**src/rtl/dmem_store_buffer.sv**
```systemverilog
// dmem_store_buffer: in-order store buffer between the store unit and the
// data-memory write port, with optional per-lane store-to-load forwarding.
// Define DMEM_STB_FWD_EN to build the forwarding comparators; when it is
// undefined, fwd_be/fwd_data are tied to 0 and ld_addr is ignored.
module dmem_store_buffer #(
  parameter int DEPTH = 4,
  parameter int AW    = 8
) (
  input  logic                     clk,
  input  logic                     rst,
  input  logic                     in_valid,
  output logic                     in_ready,
  input  logic [AW-1:0]            in_addr,
  input  logic [7:0]               in_be,
  input  logic [63:0]              in_data,
  output logic                     mem_wr_valid,
  input  logic                     mem_wr_ready,
  output logic [AW-1:0]            mem_wr_addr,
  output logic [7:0]               mem_wr_be,
  output logic [63:0]              mem_wr_data,
  input  logic [AW-1:0]            ld_addr,
  output logic [7:0]               fwd_be,
  output logic [63:0]              fwd_data,
  output logic [$clog2(DEPTH):0]   count,
  output logic                     empty
);

  localparam int PW = $clog2(DEPTH);
  localparam int CW = PW + 1;
  localparam logic [CW-1:0] FULL = CW'(DEPTH);

  logic [AW-1:0] r_addr [DEPTH];
  logic [7:0]    r_be   [DEPTH];
  logic [63:0]   r_data [DEPTH];
  logic [DEPTH-1:0] r_vld;
  logic [PW-1:0] r_wptr;
  logic [PW-1:0] r_rptr;
  logic [CW-1:0] r_count;

  logic w_push;
  logic w_pop;
  logic w_empty;

  assign w_empty      = (r_count == '0);
  assign empty        = w_empty;
  assign count        = r_count;
  assign in_ready     = (r_count != FULL);
  // Zero-lane requests are acknowledged but never occupy an entry.
  assign w_push       = in_valid && in_ready && (in_be != 8'h00);
  assign mem_wr_valid = !w_empty;
  assign w_pop        = mem_wr_valid && mem_wr_ready;

  assign mem_wr_addr  = w_empty ? '0 : r_addr[r_rptr];
  assign mem_wr_be    = w_empty ? '0 : r_be[r_rptr];
  assign mem_wr_data  = w_empty ? '0 : r_data[r_rptr];

  // Pointer, occupancy and per-entry valid bookkeeping.
  always_ff @(posedge clk or posedge rst) begin
    if (rst) begin
      r_wptr  <= '0;
      r_rptr  <= '0;
      r_count <= '0;
      r_vld   <= '0;
    end else begin
      if (w_pop) begin
        r_rptr        <= r_rptr + 1'b1;
        r_vld[r_rptr] <= 1'b0;
      end
      if (w_push) begin
        r_wptr        <= r_wptr + 1'b1;
        r_vld[r_wptr] <= 1'b1;
      end
      case ({w_push, w_pop})
        2'b10:   r_count <= r_count + 1'b1;
        2'b01:   r_count <= r_count - 1'b1;
        default: r_count <= r_count;
      endcase
    end
  end

  // Entry payload; contents are don't-care until the valid bit is set.
  always_ff @(posedge clk) begin
    if (w_push) begin
      r_addr[r_wptr] <= in_addr;
      r_be[r_wptr]   <= in_be;
      r_data[r_wptr] <= in_data;
    end
  end

`ifdef DMEM_STB_FWD_EN
  logic [7:0]    w_fwd_be;
  logic [63:0]   w_fwd_data;
  logic [PW-1:0] w_idx;

  // Walk entries oldest to youngest so younger matching lanes overwrite older ones.
  // The entry popping this cycle is still valid here; this cycle's push is not yet stored.
  always_comb begin
    w_fwd_be   = '0;
    w_fwd_data = '0;
    w_idx      = '0;
    for (int i = 0; i < DEPTH; i++) begin
      w_idx = r_rptr + PW'(i);
      if (r_vld[w_idx] && (r_addr[w_idx] == ld_addr)) begin
        for (int b = 0; b < 8; b++) begin
          if (r_be[w_idx][b]) begin
            w_fwd_be[b]          = 1'b1;
            w_fwd_data[8*b +: 8] = r_data[w_idx][8*b +: 8];
          end
        end
      end
    end
  end

  assign fwd_be   = w_fwd_be;
  assign fwd_data = w_fwd_data;
`else
  logic w_unused_fwd;

  assign fwd_be       = '0;
  assign fwd_data     = '0;
  assign w_unused_fwd = ^{ld_addr, r_vld};
`endif

endmodule

```
**config.mk**
```make
export PLATFORM = asap7
export DESIGN_NAME = dmem_store_buffer
export DESIGN_NICKNAME = d
export VERILOG_FILES = /design/src/rtl/dmem_store_buffer.sv
export SDC_FILE = /design/constraint.sdc
export NUM_CORES = 1
export LEC_CHECK = 0
export BUFFER_PORTS_ARGS = -buffer_cell BUFx2_ASAP7_75t_R
export CORE_MARGIN = 0.5
export CORE_UTILIZATION = 63
export CORNER = BC
export DETAILED_ROUTE_END_ITERATION = 6
export GPL_ROUTABILITY_DRIVEN = 1
export GPL_TIMING_DRIVEN = 1
export MAX_ROUTING_LAYER = M5
export PLACE_DENSITY_LB_ADDON = 0.3
export SYNTH_ARGS = -nofsm -noshare
export SYNTH_HDL_FRONTEND = slang
export SYNTH_SLANG_ARGS = --single-unit
export TNS_END_PERCENT = 1
```
**constraint.sdc**
```tcl
# times in ps, capacitances in fF
create_clock -name clk -period 560 [get_ports clk]
set_input_delay 56 -clock clk [delete_from_list [all_inputs] [get_ports clk]]
set_output_delay 56 -clock clk [all_outputs]
set_load 2 [all_outputs]
```
After elaboration in Yosys (flattened, before gate mapping)
Memories as Yosys holds them, arrays and structs flattened.
Cells that the tools add are included.
- flip-flop bits (word level): 7
- bits in writable memories: 320
- memories kept: 3
- output and inout port bits: 158
- memory list (memory ; words ; width ; read ports ; clocked after Yosys merged registers in ; write ports ; RTL line ; source):
    r_data ; 4 ; 64 ; 1 ; 0 ; 1 ; 34 ; logic [63:0] r_data [DEPTH];
    r_addr ; 4 ; 8 ; 1 ; 0 ; 1 ; 32 ; logic [AW-1:0] r_addr [DEPTH];
    r_be ; 4 ; 8 ; 1 ; 0 ; 1 ; 33 ; logic [7:0] r_be [DEPTH];
- mux-type cells: 6
- add/subtract/negate cells: 4
- equality and inequality tests: 3
- reductions and logical operators: 7
- operator list (kind ; number):
    $mux 64 ; 1
    $mux 8 ; 2
    $reduce_bool 8->1 ; 1
    $pmux 3 s2 ; 1
    $add 2x1->2 const B ; 2
    $add 3x1->3 const B ; 1
    $logic_and 1x1->1 ; 3
    $logic_not 3->1 ; 1
    $ne 3x3->1 const B ; 1
    $sub 3x1->3 const B ; 1
    $eq 2x1->1 const B ; 1
    $eq 2x2->1 const B ; 1
    $mux 1 ; 2
    $reduce_bool 2->1 ; 1
    $logic_not 1->1 ; 1

Depth between registers and ports, before layout
- depth after elaboration: 5
- gate-level depth with buffers: 8

Worst setup path before layout
OpenSTA, ideal clock, no wires.
- path type: input to register
- from: input in_be[1]
- to: memory r_addr[0][0]
- arrival time: 199.6 ps
- stages on the path: 8
- data required time: 545.0 ps
- slack: 345.4 ps
- path buffers: 3
- cells stage by stage: OR4x1 -> OA221x2 -> AND3x1 -> BUFx6f -> BUFx12f -> BUFx12f -> NOR2x1 -> AO21x2
- longest elaborated chain between the ends: 4
- RTL lines (element ; RTL line ; source):
    from (decl) ; 14 ; input logic [7:0] in_be,
    $reduce_bool 8->1 ; 49 ; assign w_push = in_valid && in_ready && (in_be != 8'h00);
    $logic_and 1x1->1 ; 49 ;
    $mux 1 ; 83 ; if (w_push) begin
    $mux 1 (implied by the code) ; 84 ; r_addr[r_wptr] <= in_addr;
    to (decl) ; 32 ;
No other way between the ends.

Worst setup path in the final report
- from: register r_count[0], in the netlist count[0]
- to: output mem_wr_data[19]
- longest elaborated chain between the ends: 2
- RTL lines (element ; RTL line ; source):
    from (decl) ; 38 ; logic [CW-1:0] r_count;
    from (signal assigned) ; 74 ; 2'b10: r_count <= r_count + 1'b1;
    from (signal assigned) ; 75 ; 2'b01: r_count <= r_count - 1'b1;
    from (signal assigned) ; 76 ; default: r_count <= r_count;
    $logic_not 3->1 ; 44 ; assign w_empty = (r_count == '0);
    $mux 64 ; 55 ; assign mem_wr_data = w_empty ? '0 : r_data[r_rptr];
    to (decl) ; 20 ; output logic [63:0] mem_wr_data,
No other way between the ends.

==> results.sh <==
export IMPL_m3_wirelength_um=1770
export IMPL_clkSlewWorstSetupHoldPaths_ps=12
export IMPL_period_share_pct=69.7
export IMPL_core_area_um2=350
export IMPL_nNetsFinal=2032
export IMPL_syn_inst=1773
export IMPL_holdWs_ps=4.40
export IMPL_crit_slowest_cell="OR2x2"
export IMPL_area_delta_synth_final_pct=6.92
export IMPL_avgSynthCellArea_um2=0.127
export IMPL_startpoint="count[0]"
export IMPL_die_h_um=19.9
export IMPL_max_freq_mhz=2560
export IMPL_synth_cell_types=23
export IMPL_cts_tree="built"
export IMPL_clock_path_buffers=3
export IMPL_skew_ps=5.22
export IMPL_crit_type="reg -> out"
export IMPL_hp_start="in_be[5]"
export IMPL_synth_warning_count=1
export IMPL_num_rows=69
export IMPL_finalHoldViolCount=0
export IMPL_clockRootBuffer="BUFx4"
export IMPL_fin_tns_setup_ps=0
export IMPL_final_max_slew_viol_count=0
export IMPL_crit_path_max_incr_delay_ps=89
export IMPL_fill_cells=1795
export IMPL_vdd_ir_drop_max_uv=6600
export IMPL_status="finished, final reports clean"
export IMPL_top_layer="M5"
export IMPL_cts_htree_levels=2
export IMPL_worstMarginPinSlew_ps=251
export IMPL_cp_start_kind="flop"
export IMPL_syn_area_um2=225
export IMPL_rsz0062_at_grt="false"
export IMPL_whs_path_depth=2
export IMPL_cp_num_buf_inv=2
export IMPL_initial_core_util_pct=64.1
export IMPL_cts_hold_buf=59
export IMPL_n_antenna_cell=0
export IMPL_die_area_um2=395
export IMPL_dr_pass1_iters=4
export IMPL_r2r_end="r_data[3][52]"
export IMPL_ys_seq_area_share_pct=42.7
export IMPL_grt_total_usage_pct=15.0
export IMPL_period_minus_slack_ps=390
export IMPL_grt_max_degree=135
export IMPL_cts_sinks=327
export IMPL_route_m4_wl_um=381
export IMPL_setup_viol=0
export IMPL_clk_latency_ps=71
export IMPL_hold_path_end="r_be[3][5]"
export IMPL_crit_chain="NAND2x1 > OR2x2 > BUFx3 > OA21x2 > BUFx2"
export IMPL_timing_rr_start="count[0]"
export IMPL_postCtsSetupBuffers=0
export IMPL_io_pins=250
export IMPL_layout_common_cells="NOR2x1, DFFHQNx1, BUFx2"
export IMPL_final_util_pct=68.6
export IMPL_cts_made_buffers=39
export IMPL_drt_iter0_drc=329
export IMPL_synth_seq_cells=327
export IMPL_routed_wl_um=3790
export IMPL_p_per_area_mw_per_mm2=23100
export IMPL_grt_pass1_vias=13109
export IMPL_worstPathRequired_ps=504
export IMPL_port_buffers=169
export IMPL_vias=14368
export IMPL_grt_pass1_wl_um=6030
export IMPL_viasPerCell=6.84
export IMPL_leakage_nw=138
export IMPL_globalplace_congestion=0.563
export IMPL_ant_nets=0
export IMPL_grt_ovfl_total=0
export IMPL_die_w_um=19.9
export IMPL_post_cts_resized=0
export IMPL_endpoint_kind="primary output"
export IMPL_drive_gt1_share_pct=32.9
export IMPL_worstPathArrival_ps=334
export IMPL_reg2reg_slack_ps=248
export IMPL_routedWlPerCell_um=1.81
export IMPL_crit_family="simple AND/OR/NAND/NOR gates"
export IMPL_reg2reg_depth=6
export IMPL_totalPowerFinal_mw=5.54
export IMPL_layout_cells_most_common="NOR2x1"
export IMPL_drv_cap=0
export IMPL_cp_max_fo=61
export IMPL_max_slew_margin_pct=21.5
export IMPL_hp_class="in -> reg"
export IMPL_hpwlAfterDp_um=2130
export IMPL_drcViolationCount=0
export IMPL_wl_m2_um=1490
## per-stage QoR
step                      worst slack, ps  std cells  instance area, um2
after floorplan                       345       1850                 228
after global placement                217       1963                 226
after detailed placement              213       1963                 226
after CTS                             164       2085                 239
after global routing                  154       2100                 240
final                                 170       2100                 240
## power by group
| part | switching, mW | leakage, nW | total [mW] | internal, mW |
|---|---|---|---|---|
| registers | 0.357 | 50.6 | 2.09 | 1.74 |
| clock network | 0.302 | 7.04 | 0.670 | 0.368 |
| logic | 1.22 | 80.3 | 2.77 | 1.56 |
| total | 1.88 | 138 | 5.54 | 3.66 |
## Yosys cell counts (all sizes together)
library cell,count,share of area [%]
TIEHI,1,0.019
OR2,2,0.078
OA211,160,8.3
AND2,1,0.039
AO21,321,13
XNOR2,7,0.50
OA21,81,3.7
DFFHQN,320,42
OA221,1,0.10
OR4,2,0.091
DFFASRHQN,7,1.2
INV,171,3.3
TIELO,1,0.019
BUF,207,9.0
OAI22,1,0.065
NOR2,321,13
NAND2,161,6.3
OR3,1,0.039
AND3,7,0.27
## worst register-to-register path, stage by stage, from the launching register on
cell and delay [ps]:
DFFASRHQNx1 54, NAND2x1 23, OA221x2 29, AND3x4 89, BUFx6f 70, NOR2x1 26
AO21x1 18
## cell families (layout without fill, tap and decap cells)
family	count (synthesis)	after routing	share of synthesized area, %
xor gates and xnor gates	7	7	0.500
buffers and inverters	378	490	12.3
other	2	79	0.0390
DFF	327	327	42.7
and+or+nand+nor	495	495	19.3
AOI/OAI and AO/OA	564	564	25.1
## sequential cells by signal, summed over array words and instances (netlist names)
signal  flops
count       3
r_data    256
r_rptr      2
r_wptr      2
r_addr     32
r_be       32
## layout make-up
class / instances / area [um2] / area share [%]
tie: 79 / 3.46 / 1.44
clock inverter: 1 / 0.0729 / 0.0304
timing repair buffer: 256 / 19.2 / 8.00
sequential: 327 / 96.0 / 40.0
clock buffer: 62 / 8.56 / 3.56
tap: 138 / 4.02 / 1.68
multi-input combinational: 1066 / 101 / 42.2
inverter: 171 / 7.49 / 3.12
## metal layers
layer,up-vias,GRT usage (%)
M6,0,-
M7,-,-
M1,5954,-
M5,0,2.94
M4,178,2.82
M3,786,23.1
M2,7450,27.4
## how the worst max path moves through the flow
stage                           end  slack [ps]  depth (start not counted)
CTS                 mem_wr_data[63]         164                          5
floorplan              r_addr[0][0]         345                          8
detailed placement    r_data[3][57]         213                          7
global placement      r_data[3][52]         217                          7
finish              mem_wr_data[19]         170                          5
global route        mem_wr_data[63]         154                          5
Note: power is estimated with default switching activity, not from simulation.
